## config.mk

```make
export PLATFORM = asap7
export DESIGN_NAME = panel_ctrl_flat
export DESIGN_NICKNAME = d
export VERILOG_FILES = /design/src/rtl/panel_ctrl_if.sv /design/src/rtl/panel_ctrl.sv /design/src/flat_wrapper.sv
export SDC_FILE = /design/constraint.sdc
export NUM_CORES = 1
export LEC_CHECK = 0
export BUFFER_PORTS_ARGS = -buffer_cell BUFx3_ASAP7_75t_R
export CAP_MARGIN = 20
export CELL_PAD_IN_SITES_DETAIL_PLACEMENT = 0
export CELL_PAD_IN_SITES_GLOBAL_PLACEMENT = 1
export CORE_MARGIN = 2
export CORE_UTILIZATION = 30
export CORNER = TC
export CTS_CLUSTER_SIZE = 12
export DETAILED_ROUTE_END_ITERATION = 8
export PLACE_DENSITY = 0.58
export RECOVER_POWER = 25
export SYNTH_ARGS = -nofsm -noshare
export SYNTH_HDL_FRONTEND = slang
export SYNTH_SLANG_ARGS = --single-unit
```

## constraint.sdc

```tcl
# times in ps, capacitances in fF
create_clock -name clk -period 290 [get_ports clk]
set_input_delay 14.5 -clock clk [delete_from_list [all_inputs] [get_ports clk]]
set_output_delay 14.5 -clock clk [all_outputs]
set_load 10 [all_outputs]
```

## src/rtl/panel_ctrl_if.sv

```systemverilog
// rtl/panel_ctrl_if.sv - core request port and main-memory rw port seen by panel_ctrl
interface panel_ctrl_if #(
    parameter int ADDR_W = 8,
    parameter int DATA_W = 16
);
    logic              core_val_i;
    logic              core_wen_i;
    logic [ADDR_W-1:0] core_addr_i;
    logic [DATA_W-1:0] core_wdata_i;
    logic              core_rdy_o;
    logic [DATA_W-1:0] core_rdata_o;
    logic              mem_val_o;
    logic              mem_wen_o;
    logic [ADDR_W-1:0] mem_addr_o;
    logic [DATA_W-1:0] mem_wdata_o;
    logic [DATA_W-1:0] mem_rdata_i;
    logic              mem_rdy_i;

    modport master (
        input  core_val_i, core_wen_i, core_addr_i, core_wdata_i, mem_rdata_i, mem_rdy_i,
        output core_rdy_o, core_rdata_o, mem_val_o, mem_wen_o, mem_addr_o, mem_wdata_o
    );

    modport slave (
        output core_val_i, core_wen_i, core_addr_i, core_wdata_i, mem_rdata_i, mem_rdy_i,
        input  core_rdy_o, core_rdata_o, mem_val_o, mem_wen_o, mem_addr_o, mem_wdata_o
    );
endinterface

```

## src/rtl/panel_ctrl.sv

```systemverilog
// rtl/panel_ctrl.sv - front-panel sequencer, button debounce and memory port arbiter
module panel_ctrl #(
    parameter int DEBOUNCE_CYCLES = 50000,
    parameter int ADDR_W          = 8,
    parameter int DATA_W          = 16
) (
    input  logic              clk,
    input  logic              rst_n,
    input  logic              btn_load_i,
    input  logic              btn_look_i,
    input  logic              btn_step_i,
    input  logic              btn_run_i,
    input  logic              btn_stop_i,
    input  logic [ADDR_W-1:0] sw_addr_i,
    input  logic [DATA_W-1:0] sw_data_i,
    panel_ctrl_if.master      bus,
    output logic              cpu_exec_o,
    input  logic              instr_done_i,
    input  logic [DATA_W-1:0] instr_data_i,
    input  logic              halt_i,
    output logic              pc_wen_o,
    output logic [ADDR_W-1:0] pc_o,
    output logic              running_o,
    output logic [ADDR_W-1:0] disp_addr_o,
    output logic [DATA_W-1:0] disp_data_o,
    output logic              led_ready_o
);
    localparam int CW     = $clog2(DEBOUNCE_CYCLES + 1);
    localparam int B_LOAD = 0;
    localparam int B_LOOK = 1;
    localparam int B_STEP = 2;
    localparam int B_RUN  = 3;
    localparam int B_STOP = 4;

    typedef enum logic [2:0] {IDLE, PANEL, STEP, RUN, STOPPING} state_t;

    state_t            state, next;
    logic [4:0]        raw, sync1, sync2, deb, press;
    logic [CW-1:0]     cnt [5];
    logic              op_wr, step_first;
    logic [ADDR_W-1:0] lat_addr;
    logic [DATA_W-1:0] lat_data;
    logic              running, exec;
    logic              m_val, m_wen;
    logic [ADDR_W-1:0] m_addr;
    logic [DATA_W-1:0] m_wdata;

    assign raw = {btn_stop_i, btn_run_i, btn_step_i, btn_look_i, btn_load_i};

    // Any sample agreeing with the debounced level restarts the count.
    always_ff @(posedge clk or negedge rst_n) begin
        if (!rst_n) begin
            sync1 <= '0;
            sync2 <= '0;
            deb   <= '0;
            press <= '0;
            for (int i = 0; i < 5; i++) cnt[i] <= '0;
        end else begin
            sync1 <= raw;
            sync2 <= sync1;
            for (int i = 0; i < 5; i++) begin
                press[i] <= 1'b0;
                if (sync2[i] == deb[i]) begin
                    cnt[i] <= '0;
                end else if (cnt[i] == CW'(DEBOUNCE_CYCLES - 1)) begin
                    cnt[i]   <= '0;
                    deb[i]   <= sync2[i];
                    press[i] <= sync2[i];
                end else begin
                    cnt[i] <= cnt[i] + CW'(1);
                end
            end
        end
    end

    always_ff @(posedge clk or negedge rst_n) begin
        if (!rst_n) state <= IDLE;
        else        state <= next;
    end

    always_comb begin
        next = state;
        case (state)
            IDLE: begin
                if (press[B_STOP])                      next = IDLE;
                else if (press[B_RUN])                  next = RUN;
                else if (press[B_STEP])                 next = STEP;
                else if (press[B_LOAD] || press[B_LOOK]) next = PANEL;
            end
            PANEL:    if (bus.mem_rdy_i) next = IDLE;
            STEP:     if (instr_done_i)  next = IDLE;
            RUN: begin
                if (instr_done_i && halt_i) next = IDLE;
                else if (press[B_STOP])     next = STOPPING;
            end
            STOPPING: if (instr_done_i)  next = IDLE;
            default:  next = IDLE;
        endcase
    end

    always_comb begin
        running = (state == STEP) || (state == RUN) || (state == STOPPING);
        exec    = (state == RUN) || ((state == STEP) && step_first);
        m_val   = 1'b0;
        m_wen   = 1'b0;
        m_addr  = '0;
        m_wdata = '0;
        if (running) begin
            m_val   = bus.core_val_i;
            m_wen   = bus.core_wen_i;
            m_addr  = bus.core_addr_i;
            m_wdata = bus.core_wdata_i;
        end else if (state == PANEL) begin
            m_val   = 1'b1;
            m_wen   = op_wr;
            m_addr  = lat_addr;
            m_wdata = lat_data;
        end
    end

    assign bus.mem_val_o    = m_val;
    assign bus.mem_wen_o    = m_wen;
    assign bus.mem_addr_o   = m_addr;
    assign bus.mem_wdata_o  = m_wdata;
    assign bus.core_rdy_o   = running && bus.mem_rdy_i;
    assign bus.core_rdata_o = bus.mem_rdata_i;
    assign running_o        = running;
    assign cpu_exec_o       = exec;
    assign led_ready_o      = (state == IDLE);

    // A retiring instruction overrides the panel display update.
    always_ff @(posedge clk or negedge rst_n) begin
        if (!rst_n) begin
            op_wr       <= 1'b0;
            lat_addr    <= '0;
            lat_data    <= '0;
            disp_addr_o <= '0;
            disp_data_o <= '0;
            pc_o        <= '0;
            pc_wen_o    <= 1'b0;
            step_first  <= 1'b0;
        end else begin
            pc_wen_o   <= 1'b0;
            step_first <= (state == IDLE) && (next == STEP);
            if ((state == IDLE) && (next == PANEL)) begin
                op_wr    <= press[B_LOAD];
                lat_addr <= sw_addr_i;
                lat_data <= sw_data_i;
            end
            if ((state == PANEL) && bus.mem_rdy_i) begin
                disp_addr_o <= lat_addr;
                disp_data_o <= op_wr ? lat_data : bus.mem_rdata_i;
                pc_o        <= lat_addr;
                pc_wen_o    <= 1'b1;
            end
            if (instr_done_i) disp_data_o <= instr_data_i;
        end
    end
endmodule

```

## src/flat_wrapper.sv

```systemverilog
// flat-port wrapper written by rule: the top's interface ports become plain ports
module panel_ctrl_flat 
#(
    parameter int DEBOUNCE_CYCLES = 50000,
    parameter int ADDR_W          = 8,
    parameter int DATA_W          = 16
)
  (clk, rst_n, btn_load_i, btn_look_i, btn_step_i, btn_run_i, btn_stop_i, sw_addr_i, sw_data_i, cpu_exec_o, instr_done_i, instr_data_i, halt_i, pc_wen_o, pc_o, running_o, disp_addr_o, disp_data_o, led_ready_o, bus_core_val_i, bus_core_wen_i, bus_core_addr_i, bus_core_wdata_i, bus_mem_rdata_i, bus_mem_rdy_i, bus_core_rdy_o, bus_core_rdata_o, bus_mem_val_o, bus_mem_wen_o, bus_mem_addr_o, bus_mem_wdata_o);
  panel_ctrl_if #(.ADDR_W(ADDR_W), .DATA_W(DATA_W)) bus_i ();
  input  logic clk;
  input  logic rst_n;
  input  logic btn_load_i;
  input  logic btn_look_i;
  input  logic btn_step_i;
  input  logic btn_run_i;
  input  logic btn_stop_i;
  input  logic [ADDR_W-1:0] sw_addr_i;
  input  logic [DATA_W-1:0] sw_data_i;
  output logic cpu_exec_o;
  input  logic instr_done_i;
  input  logic [DATA_W-1:0] instr_data_i;
  input  logic halt_i;
  output logic pc_wen_o;
  output logic [ADDR_W-1:0] pc_o;
  output logic running_o;
  output logic [ADDR_W-1:0] disp_addr_o;
  output logic [DATA_W-1:0] disp_data_o;
  output logic led_ready_o;
  input wire logic [$bits(bus_i.core_val_i)-1:0] bus_core_val_i;
  input wire logic [$bits(bus_i.core_wen_i)-1:0] bus_core_wen_i;
  input wire logic [$bits(bus_i.core_addr_i)-1:0] bus_core_addr_i;
  input wire logic [$bits(bus_i.core_wdata_i)-1:0] bus_core_wdata_i;
  input wire logic [$bits(bus_i.mem_rdata_i)-1:0] bus_mem_rdata_i;
  input wire logic [$bits(bus_i.mem_rdy_i)-1:0] bus_mem_rdy_i;
  output wire logic [$bits(bus_i.core_rdy_o)-1:0] bus_core_rdy_o;
  output wire logic [$bits(bus_i.core_rdata_o)-1:0] bus_core_rdata_o;
  output wire logic [$bits(bus_i.mem_val_o)-1:0] bus_mem_val_o;
  output wire logic [$bits(bus_i.mem_wen_o)-1:0] bus_mem_wen_o;
  output wire logic [$bits(bus_i.mem_addr_o)-1:0] bus_mem_addr_o;
  output wire logic [$bits(bus_i.mem_wdata_o)-1:0] bus_mem_wdata_o;
  assign bus_i.core_val_i = bus_core_val_i;
  assign bus_i.core_wen_i = bus_core_wen_i;
  assign bus_i.core_addr_i = bus_core_addr_i;
  assign bus_i.core_wdata_i = bus_core_wdata_i;
  assign bus_i.mem_rdata_i = bus_mem_rdata_i;
  assign bus_i.mem_rdy_i = bus_mem_rdy_i;
  assign bus_core_rdy_o = bus_i.core_rdy_o;
  assign bus_core_rdata_o = bus_i.core_rdata_o;
  assign bus_mem_val_o = bus_i.mem_val_o;
  assign bus_mem_wen_o = bus_i.mem_wen_o;
  assign bus_mem_addr_o = bus_i.mem_addr_o;
  assign bus_mem_wdata_o = bus_i.mem_wdata_o;
  panel_ctrl #(.DEBOUNCE_CYCLES(DEBOUNCE_CYCLES), .ADDR_W(ADDR_W), .DATA_W(DATA_W)) u_core (.clk(clk), .rst_n(rst_n), .btn_load_i(btn_load_i), .btn_look_i(btn_look_i), .btn_step_i(btn_step_i), .btn_run_i(btn_run_i), .btn_stop_i(btn_stop_i), .sw_addr_i(sw_addr_i), .sw_data_i(sw_data_i), .bus(bus_i), .cpu_exec_o(cpu_exec_o), .instr_done_i(instr_done_i), .instr_data_i(instr_data_i), .halt_i(halt_i), .pc_wen_o(pc_wen_o), .pc_o(pc_o), .running_o(running_o), .disp_addr_o(disp_addr_o), .disp_data_o(disp_data_o), .led_ready_o(led_ready_o));
endmodule
```

# Yosys cells after proc, flatten, opt, wreduce, memory -nomap -nowiden
# Cells that the tools add are included.
# word_totals
regBits	154
# op_classes
n_reduce_logical	18
n_addsub	5
n_bitwise	5
eq_ne	16
muxes	41
# ops
op	n
2-to-1 mux 16 bit	15
adder 16 x 1 -> 16 bit (second input constant)	5
== test 16 bit (second input constant)	5
2-to-1 mux 3 bit	8
2-to-1 mux 8 bit	2
2-to-1 mux 1 bit	15
case mux 3 bit (4 select lines)	1
AND reduction 2 bit	5
== test 3 x 2 -> 1 bit (second input constant)	3
== test 3 x 1 -> 1 bit (second input constant)	2
logical AND 1 bit	6
== test 1 bit	5
NOT 1 bit	5
logical OR 1 bit	4
== test 3 bit (second input constant)	1
logical NOT 3 bit	1
nonzero test 2 bit	1
OR reduction 2 bit	1

# Longest topological paths before layout
# Gate-level depths: netlist of the first run.
# depth
depth_word	8
ltp_mapped	7
ltp_nobuf	4

# Worst setup path before layout of the first run
# OpenSTA, ideal clock, no wires.
# synth_path
path_kind	register to output
startpoint	register u_core.state[1]
endpoint	output bus_mem_wdata_o[10]
stages_incl_launch_ff	6
arrival_time_ps	269.2
path_buffers	1
path_slack_ps	6.3
path_cell_list	DFFASRHQNx1 -> INVx1 -> NAND2x1 -> OAI21x1 -> BUFx2 -> AO32x1
# synth_between
elab_chain_cells	4
elab_cells_between_ends	8
classes_between	eq/ne: 4; mux: 2; reduce/logical: 2
# synth_rtl
element	line	source
from (decl)	panel_ctrl.sv:37	state_t state, next;
from (signal assigned)	panel_ctrl.sv:78	else state <= next;
== test 3 x 2 -> 1 bit	panel_ctrl.sv:102	running = (state == STEP) || (state == RUN) || (state == STOPPING);
logical OR 1 bit	panel_ctrl.sv:102	
logical OR 1 bit (*)	panel_ctrl.sv:102	
named net running_o	flat_wrapper.sv:25	output logic running_o;
2-to-1 mux 16 bit (*)	panel_ctrl.sv:108	if (running) begin
to (decl)	flat_wrapper.sv:40	output wire logic [$bits(bus_i.mem_wdata_o)-1:0] bus_mem_wdata_o;
# The timed path passes the listed nets; every way through them passes the cells marked *.

# Final worst setup path of the first run
# layout_path
startpoint	register u_core.state[1]
endpoint	output bus_mem_wdata_o[5]
# layout_between
elab_chain_cells	4
elab_cells_between_ends	8
classes_between	eq/ne: 4; mux: 2; reduce/logical: 2
# layout_rtl
element	line
== test 3 x 2 -> 1 bit	panel_ctrl.sv:102
logical OR 1 bit (2 in a row)	panel_ctrl.sv:102
2-to-1 mux 16 bit (*)	panel_ctrl.sv:108
# Every way passes the cells marked *; elsewhere a longest branch is shown, timed or not.

==> results of run 1 <==
[metal layers]
layer / wire length, um / GRT usage, % / vias up
M6: 0 / 0 / 0
M7: 0 / 0 / -
M3: 1470 / 11.9 / 421
M4: 234 / 1.92 / 68
M5: 85 / 1.66 / 0
M2: 1390 / 15.9 / 5372
M1: - / - / 3666
[cells in the final DEF, fill, tap and decap left out, types with 35 or more instances in the layout]
master / netlist / final
BUFx2: 51 / 228
AND3x1: 53 / 52
NAND2x1: 54 / 53
DFFASRHQNx1: 154 / 154
BUFx6f: 2 / 43
TIEHIx1: 1 / 154
OR2x2: 35 / 35
OR3x1: 35 / 35
INVx1: 87 / 85
AO21x1: 45 / 45
BUFx3: 9 / 171
[state kept, by name (all words and copies together), names as in the netlist]
name and cells:
u_core.cnt 80, u_core.deb 5, u_core.disp_data_o 16, u_core.lat_addr 8, u_core.lat_data 16, u_core.op_wr 1
u_core.pc_o 8, u_core.pc_wen_o 1, u_core.press 5, u_core.state 3, u_core.step_first 1, u_core.sync1 5
u_core.sync2 5
[power groups by stage]
stage | clock (mW) | sequential (mW) | combinational (mW)
final | 0.559 | 0.403 | 0.223
after global routing | 0.590 | 0.404 | 0.234
after CTS | 0.571 | 0.404 | 0.228
after detailed placement | 0 | 0.413 | 0.179
after global placement | 0 | 0.413 | 0.179
after floorplan | 0 | 0.415 | 0.106
[what timing repair did]
item                                    CTS  global route
pin swaps                                 5             5
resized for setup                        18           109
hold buffers                            204            16
setup buffers                            11            15
endpoints found under the setup margin   28            80
endpoints found under the hold margin   203            14
cloned                                    2             9
[layout make-up]
type / instances / area [um2] / share of cell area [%]
repair buffers: 452 / 40.2 / 23.7
clock inverters: 10 / 0.787 / 0.465
flip-flops and latches: 154 / 58.4 / 34.4
multi-input cells: 481 / 51.1 / 30.1
well taps: 144 / 4.20 / 2.48
tie cells: 154 / 6.74 / 3.97
inverters: 88 / 3.94 / 2.32
clock buffers: 22 / 4.17 / 2.46
[per-stage QoR]
stage	hold slack [ps]	total power, mW	instances	TNS, ps
after floorplan	-6.66	0.521	939	0
after detailed placement	16.8	0.592	1233	0
final	2.93	1.19	1505	-1521
after global placement	16.8	0.592	1233	0
after global routing	-0.173	1.23	1505	-2288
after CTS	3.59	1.20	1482	-1371
[cells by family (layout without fill, tap and decap cells)]
kind of cell	Yosys count	in the layout	synth area share (%)
simple gates	304	305	24.2
other cells	1	154	0.0373
flops	154	154	49.8
buf+inv	151	572	7.49
compound gates	150	150	14.8
xor+xnor	26	26	3.56
[path summary, 6_finish.rpt]
path                                         end  slack, ps  cells past startpoint
max                           bus_mem_wdata_o[5]        -48                      6
min                        u_core.disp_data_o[2]          3                      5
max reg2reg                   u_core.lat_addr[5]        -22                      9
min reg2reg                      u_core.sync2[4]         46                      1
max in group asynchronous         u_core.cnt[28]        121                      7
min in group asynchronous         u_core.pc_o[2]          6                      6
[worst max-delay path: cells and delay by family (launching register included)]
kind            cells  cell delay, ps
buf+inv             3              88
flops               1              65
compound gates      2              64
simple gates        1              15
==> run summary, run 1 <==
Final Cycle Share: 117%
worst r2r src: u_core.state[2]
Initial Util: 30.7%
post-synth top area share: 49.8%
RD Place Congestion: 0.557
Seq cells post-synth: 154
largest net degree at the start of global routing: 59
FP Rows: 72
CTS Sinks: 154
top-count cell post-synth: DFFASRHQNx1
combinational fraction of design power: 18.8%
pre-CTS WS: 9.48 ps
Longest Clk Path Bufs: 2
Slowest-stage cell, CP: DFFASRHQNx1
synthesized area: 117 um2
Final Slew Violations: 0
worst-path cell chain: BUFx3 > NAND2x2 > OAI21x1 > BUFx3 > AO32x1 > BUFx6f
Clk pwr share: 47.1%
crit end category: output port
H-tree depth: 4
worst slew pin tran: 282 ps
DIE AREA: 564 um2
post-layout min period: 338 ps
sequential power share: 34.0%
TritonCTS clock tree: done
die span in x: 23.8 um
Worst-path clk slew: 17 ps
Via Count: 9527
vias per cell: 6.33
Power Dens Cells: 6990 nW/um2
Fin. Hold Viols: 0
Crit Path Class: reg -> out
endpoints failing setup: 63
MaxCap Viol Count: 0
later-pin clock latency in the skew report: 87 ps
WL final: 3180 um
Worst EP arrival: 323 ps
layout cell share with drive strength beyond 1: 45.9%
area post-placement: 142 um2
worst hold-check path type: in -> reg
Leakage: 149 nW
total net switching power: 0.386 mW
Req. time, crit path: 276 ps
die height: 23.8 um
IO buf count: 170
top post-synthesis cells by count: DFFASRHQNx1 (154), INVx1 (87), NAND2x1 (54)
IO Count: 171
cell taking the most area after synthesis: DFFASRHQNx1
Max Clock Freq: 2960 MHz
Root Buffer: BUFx4
status: finished, violations left
crit-path max FO: 6
drt wl/cell: 2.11 um
most numerous cell on the critical path: BUFx3
Clock Skews: 6.02 ps
DP HPWL: 2180 um
Worst VDD drop: 3.03 mV
register area share after synthesis: 49.8%
Area Growth Syn to Fin: 44.7%
main flop type after synthesis: DFFASRHQNx1
violated checks: negative setup slack
Post-Syn Area per Cell: 0.149 um2
Sw Ratio: 32.6%
Synth cell types: 34
grt ovf: 0
# DRC: 0
NumNets Final: 1440
utilization after layout: 44.4%
slew margin rel.: 12.0%
final setup margin: -47.9 ps
Core Region: 382 um2
Post-Syn Instances: 786
Area contributors post-synth: DFFASRHQNx1 (50%), NAND2x1 (4.0%), AND3x1 (4.0%)
vias in the first global route: 8523
filler instances: 1962
RSZ-0062 raised after global routing: true
asr flop ratio synth: 100%
synth warn: 1
Hold Startpoint: bus_mem_rdata_i[2]
Routed Antenna Nets: 0
Max stage delay on crit path: 65 ps
worst setup path startpoint: u_core.state[1]
Tot GR Track Use: 6.40%
first-pass GRT wire length: 4710 um
Power Internal: 0.799 mW
TritonCTS Buffers: 17
Antenna Diode Count: 0
post-route cell area: 169 um2
DRT iter0 DRCs: 218
CP Launch Type: flip-flop
drt pass-1 iters: 3
No activity file was read; power rests on OpenSTA's default activity.
==> inputs of run 2 (changes only) <==
CORE_MARGIN = 1.5   (was 2)
==> run 2 against run 1 <==
  * The flow still finishes with violations (negative setup slack)
  * Cell count fell by 2.1%
  * Hold slack better by 9.2 ps
  * Clock skew down 0.35 ps
  * Maximum frequency is 3.5% higher
==> run summary, run 2 (synthesis gave the netlist of run 1 again) <==
status: finished, violations left (unchanged)
violated checks: negative setup slack (unchanged)
Worst EP arrival: 312 ps (was 323 ps)
Core Region: 383 um2 (was 382 um2)
die height: 22.8 um (was 23.8 um)
max reg flops: 80 (unchanged)
Fin. Hold Viols: 0 (unchanged)
Final Slew Violations: 0 (unchanged)
CP Launch Type: flip-flop (unchanged)
hold path cells: 6 (was 5)
DIE AREA: 518 um2 (was 564 um2)
DP HPWL: 2090 um (was 2180 um)
RD Place Congestion: 0.566 (was 0.557)
Routed Antenna Nets: 0 (unchanged)
# DRC: 0 (unchanged)
Power Dens Cells: 7370 nW/um2 (was 6990 nW/um2)
vias in the first global route: 8692 (was 8523)
Pwr Total: 1.22 mW (was 1.19 mW)
FP Rows: 72 (unchanged)
IO Count: 171 (unchanged)
final setup margin: -36.4 ps (was -47.9 ps)
routed wl M4: 221 um (was 234 um)
RSZ-0062 raised after global routing: true (unchanged)
utilization after layout: 43.2% (was 44.4%)
worst slew pin tran: 257 ps (was 282 ps)
Antenna Diode Count: 0 (unchanged)
post-route cell area: 166 um2 (was 169 um2)
largest registers: u_core.cnt x80, u_core.disp_data_o x16, u_core.lat_data x16 (unchanged)
r2r worst-path depth: 8 (was 9)
grt ovf: 0 (unchanged)
Hold Startpoint: btn_stop_i (was bus_mem_rdata_i[2])
Leakage: 139 nW (was 149 nW)
crit end category: output port (unchanged)
r2r endpoint: u_core.lat_data[14] (was u_core.lat_addr[5])
Worst-path clk slew: 16 ps (was 17 ps)
first-pass GRT wire length: 4570 um (was 4710 um)
Tot GR Track Use: 6.89% (was 6.40%)
Longest Clk Path Bufs: 2 (unchanged)
endpoints failing setup: 31 (was 63)
IO buf count: 170 (unchanged)
Area Growth Syn to Fin: 41.3% (was 44.7%)
highest routed layer: M5 (unchanged)
worst setup path startpoint: u_core.state[1] (unchanged)
most frequent cells in the layout: BUFx2 (201), BUFx3 (180), DFFASRHQNx1 (154), TIEHIx1 (154), INVx1 (85) (was BUFx2 (228), BUFx3 (171), DFFASRHQNx1 (154), TIEHIx1 (154), INVx1 (85))
Initial Util: 30.6% (was 30.7%)
TritonCTS clock tree: done (unchanged)
Crit Path Class: reg -> out (unchanged)
Finished Layout Cells: 1473 (was 1505)
Clock Skews: 5.67 ps (was 6.02 ps)
most common cell after layout, fill and taps aside: BUFx2 (unchanged)
M3 wire length: 1390 um (was 1470 um)
later-pin clock latency in the skew report: 86 ps (was 87 ps)
vias per cell: 6.33 (about the same)
largest net degree at the start of global routing: 55 (was 59)
dpl cells: 1232 (was 1233)
H-tree depth: 4 (unchanged)
CTS Sinks: 154 (unchanged)
worst r2r src: u_core.state[0] (was u_core.state[2])
Via Count: 9318 (was 9527)
WL final: 2990 um (was 3180 um)
Max Clock Freq: 3060 MHz (was 2960 MHz)
crit-path max FO: 28 (was 6)
largest register by flop count: u_core.cnt (unchanged)
slew margin rel.: 19.8% (was 12.0%)
Worst VDD drop: 3.52 mV (was 3.03 mV)
TritonCTS Buffers: 17 (unchanged)
post-layout min period: 326 ps (was 338 ps)
drt pass-1 iters: 6 (was 3)
pre-CTS WS: 12.1 ps (was 9.48 ps)
Root Buffer: BUFx4 (unchanged)
NumNets Final: 1408 (was 1440)
layout cell share with drive strength beyond 1: 43.8% (was 45.9%)
worst hold-check path type: in -> reg (unchanged)
area post-placement: 142 um2 (about the same)
MaxCap Viol Count: 0 (unchanged)
die span in x: 22.8 um (was 23.8 um)
drt wl/cell: 2.03 um (was 2.11 um)
Hold Path Sink: u_core.sync1[4] (was u_core.disp_data_o[2])
WL M2: 1300 um (was 1390 um)
Final Cycle Share: 113% (was 117%)
Req. time, crit path: 276 ps (about the same)
r2r setup slk: -1 ps (was -22 ps)
DRT iter0 DRCs: 228 (was 218)
[run 2: cell types whose count changed in the layout (fill, tap and decap cells not counted), moves of 2 or more]
cell	before	now
BUFx2	228	201
BUFx6f	43	30
BUFx3	171	180
NOR2x1	18	27
NOR2x2	11	2
BUFx12f	8	3
BUFx10	17	20
INVx3	7	4
BUFx4f	2	4
[run 2: through the flow]
| step | TNS [ps] | hold slack [ps] |
|---|---|---|
| 2_1_floorplan | 0 | -6.66 |
| 3_3_place_gp | 0 | 18.6 |
| 3_5_place_dp | 0 | 18.6 |
| 4_1_cts | -896 | 0.220 |
| 5_1_grt | -1342 | 5.83 |
| 6_report | -880 | 12.1 |
[run 2: where the power goes]
| part | internal [mW] | switching (mW) | leakage, nW | total (mW) |
|---|---|---|---|---|
| combinational | 0.101 | 0.125 | 109 | 0.226 |
| clock | 0.342 | 0.249 | 7.65 | 0.591 |
| sequential | 0.394 | 0.00948 | 22.9 | 0.404 |
| total | 0.836 | 0.384 | 139 | 1.22 |
[run 2: worst max-delay path, cell delays in order, from the launching register on]
cell,delay (ps)
DFFASRHQNx1,62
BUFx3,28
NAND2x1,18
OAI21x1,13
BUFx6f,27
AO32x1,40
BUFx4f,27
[run 2: layout make-up]
class	count	area (um2)
Fill cell	1973	218
Sequential cell	154	58.4
Multi-Input combinational cell	480	50.3
Timing Repair Buffer	421	36.7
Tie cell	154	6.74
Clock buffer	24	4.68
Tap cell	144	4.20
Inverter	88	3.89
Clock inverter	8	0.656
[run 2: what timing repair did]
action	CTS	global route
hold buffers	202	2
gates cloned	0	3
endpoints found under the setup margin	28	60
pin swaps	2	6
setup buffers	6	4
endpoints found under the hold margin	153	3
gates resized for setup	58	21
[run 2: worst max path at each step]
stage / slack (ps) / depth (start not counted) / to
2_1_floorplan: 6 / 5 / bus_mem_wdata_o[10]
3_3_place_gp: 13 / 4 / u_core.cnt[58]
3_5_place_dp: 12 / 4 / u_core.cnt[58]
4_1_cts: -37 / 6 / bus_mem_addr_o[3]
5_1_grt: -51 / 6 / bus_mem_addr_o[3]
6_report: -36 / 6 / bus_mem_addr_o[3]
[run 2: metal layers]
metal  track usage [%]  vias to the layer above
M1                   -                     3601
M2                16.8                     5238
M3                13.4                      411
M4                1.97                       68
M5                1.51                        0
M6                   0                        0
M7                   0                        -
==> inputs of run 3 (changes only) <==
PLACE_DENSITY = not set   (was 0.58)
PLACE_DENSITY_LB_ADDON = 0.1   (was not set)
clock period = 335 ps   (was 290 ps; I/O delays follow)
==> run 3 against run 2 <==
  * The run still ends with negative setup slack unresolved
  * Sequential power fell by 13%
  * Sequential share of layout area rose by 1.2 points
  * Power fell by 15%
  * Via count fell by 1.9%
  * Hold slack got worse by 5.4 ps
  * Setup slack improved by 35 ps
  * Cell count fell by 2.4%
  * Critical endpoint is now bus_mem_addr_o[7]
  * Largest cell class unchanged
  * Largest power group unchanged
==> run summary, run 3 (synthesis gave the netlist of run 1 again) <==
status: finished, violations left (unchanged)
violated checks: negative setup slack (unchanged)
IO buf count: 170 (unchanged)
H-tree depth: 4 (unchanged)
Final Cycle Share: 100%
total net switching power: 0.342 mW (was 0.384 mW)
grt ovf: 0 (unchanged)
sequential power share: 33.9% (was 33.1%)
WL final: 2950 um (was 2990 um)
endpoints failing setup: 8 (was 31)
FP Rows: 72 (unchanged)
Slowest-stage cell, CP: DFFASRHQNx1 (unchanged)
Longest Clk Path Bufs: 2 (unchanged)
Max Clock Freq: 2970 MHz
Core Region: 383 um2 (unchanged)
IO Count: 171 (unchanged)
worst-path cell chain: INVx1 > NAND2x1 > OAI21x1 > BUFx6f > AO32x1 > BUFx6f (was BUFx3 > NAND2x1 > OAI21x1 > BUFx6f > AO32x1 > BUFx4f)
worst slew pin tran: 248 ps (was 257 ps)
vias in the first global route: 8455 (was 8692)
DP HPWL: 2080 um (was 2090 um)
CTS Sinks: 154 (unchanged)
Fin. Hold Viols: 0 (unchanged)
largest net degree at the start of global routing: 51 (was 55)
drt pass-1 iters: 4 (was 6)
largest register by flop count: u_core.cnt (unchanged)
post-layout min period: 336 ps
later-pin clock latency in the skew report: 86 ps (about the same)
Worst VDD drop: 2.74 mV (was 3.52 mV)
# DRC: 0 (unchanged)
RSZ-0062 raised after global routing: true (unchanged)
Hold Startpoint: halt_i (was btn_stop_i)
final setup margin: -1.32 ps (was -36.4 ps)
crit-path max FO: 28 (unchanged)
M3 wire length: 1360 um (was 1390 um)
Clock Skews: 5.66 ps (was 5.67 ps)
dpl cells: 1204 (was 1232)
largest registers: u_core.cnt x80, u_core.disp_data_o x16, u_core.lat_data x16 (unchanged)
Power Dens Cells: 6490 nW/um2 (was 7370 nW/um2)
slew margin rel.: 22.6% (was 19.8%)
die height: 22.8 um (unchanged)
Max stage delay on crit path: 64 ps (was 62 ps)
Req. time, crit path: 318 ps (was 276 ps)
r2r setup slk: 6 ps (was -1 ps)
Sw Ratio: 32.9% (was 31.4%)
Clk pwr share: 48.4% (about the same)
Routed Antenna Nets: 0 (unchanged)
DRT iter0 DRCs: 252 (was 228)
Power Internal: 0.696 mW (was 0.836 mW)
r2r worst-path depth: 8 (unchanged)
layout cell share with drive strength beyond 1: 41.7% (was 43.8%)
DIE AREA: 518 um2 (unchanged)
worst r2r src: u_core.state[0] (unchanged)
hold path cells: 5 (was 6)
Worst-path clk slew: 16 ps (about the same)
Crit Path Class: reg -> out (unchanged)
combinational fraction of design power: 17.7% (was 18.5%)
Worst EP arrival: 320 ps (was 312 ps)
Root Buffer: BUFx4 (unchanged)
drt wl/cell: 2.05 um (was 2.03 um)
MaxCap Viol Count: 0 (unchanged)
Area Growth Syn to Fin: 36.5% (was 41.3%)
NumNets Final: 1373 (was 1408)
routed wl M4: 200 um (was 221 um)
first-pass GRT wire length: 4520 um (was 4570 um)
worst setup path startpoint: u_core.state[1] (unchanged)
TritonCTS Buffers: 17 (unchanged)
CP Launch Type: flip-flop (unchanged)
most frequent cells in the layout: BUFx2 (204), BUFx3 (172), DFFASRHQNx1 (154), TIEHIx1 (154), INVx1 (87) (was BUFx2 (201), BUFx3 (180), DFFASRHQNx1 (154), TIEHIx1 (154), INVx1 (85))
Final Slew Violations: 0 (unchanged)
filler instances: 2049 (was 1973)
Antenna Diode Count: 0 (unchanged)
worst hold-check path type: in -> reg (unchanged)
r2r endpoint: u_core.lat_data[8] (was u_core.lat_data[14])
pre-CTS WS: 43.2 ps (was 12.1 ps)
RD Place Congestion: 0.557 (was 0.566)
WL M2: 1300 um (unchanged)
vias per cell: 6.36 (was 6.33)
Finished Layout Cells: 1438 (was 1473)
Hold Path Sink: u_core.state[1] (was u_core.sync1[4])
most common cell after layout, fill and taps aside: BUFx2 (unchanged)
Via Count: 9140 (was 9318)
Initial Util: 30.6% (unchanged)
TritonCTS clock tree: done (unchanged)
most numerous cell on the critical path: BUFx6f
die span in x: 22.8 um (unchanged)
Leakage: 126 nW (was 139 nW)
max reg flops: 80 (unchanged)
crit end category: output port (unchanged)
Tot GR Track Use: 6.83% (was 6.89%)
run 3: layer usage:
layer  part of all wire, %  vias up  GRT usage [%]
M2                      44     5159           16.7
M1                       -     3531              -
M6                       0        0              0
M4                     6.8       82           1.78
M7                       0        -              0
M3                      46      368           13.0
M5                     3.1        0           2.00
run 3: area by class of cell:
type / instances / area, um2 / area share [%]
sequential: 154 / 58.4 / 36.5
multi-input combinational: 480 / 50.0 / 31.3
timing repair buffer: 386 / 31.5 / 19.7
tie: 154 / 6.74 / 4.21
tap: 144 / 4.20 / 2.63
clock buffer: 21 / 4.18 / 2.62
inverter: 88 / 3.86 / 2.42
clock inverter: 11 / 1.01 / 0.629
run 3: repair_timing:
action,in CTS,in global routing
hold buffers,194,1
setup buffers,7,0
endpoints found under the hold margin,96,1
pin swaps,6,1
resized for setup,16,5
endpoints found under the setup margin,28,30
run 3: critical path, delay by kind of cell (launching register included):
family / cells / cell delay, ps
buffers and inverters: 3 / 72
AO/OA/AOI/OAI: 2 / 61
flip-flops: 1 / 64
AND/OR/NAND/NOR: 1 / 24
run 3: power by group through the flow:
stage | logic (mW) | clock network, mW | registers [mW]
after global placement | 0.149 | 0 | 0.360
after detailed placement | 0.149 | 0 | 0.360
after CTS | 0.185 | 0.515 | 0.352
after global routing | 0.192 | 0.531 | 0.352
after floorplan | 0.0921 | 0 | 0.359
final | 0.183 | 0.502 | 0.352
run 3: through the flow:
stage	cell area, um2	util, %	total power [mW]	hold slack (ps)	TNS (ps)
after global routing	160	41.7	1.08	1.01	-375
after global placement	140	36.4	0.509	20.8	0
after CTS	160	41.7	1.05	1.20	-0.529
after detailed placement	140	36.4	0.509	20.9	0
after floorplan	124	-	0.451	-4.41	0
final	160	41.7	1.04	6.74	-5.27
run 3: worst max-delay path by stage:
stage,endpoint,slack (ps)
2_1_floorplan,bus_mem_wdata_o[10],49
3_3_place_gp,u_core.cnt[58],44
3_5_place_dp,u_core.cnt[58],43
4_1_cts,bus_mem_addr_o[0],-0.4
5_1_grt,bus_mem_wdata_o[0],-17
6_report,bus_mem_addr_o[7],-1
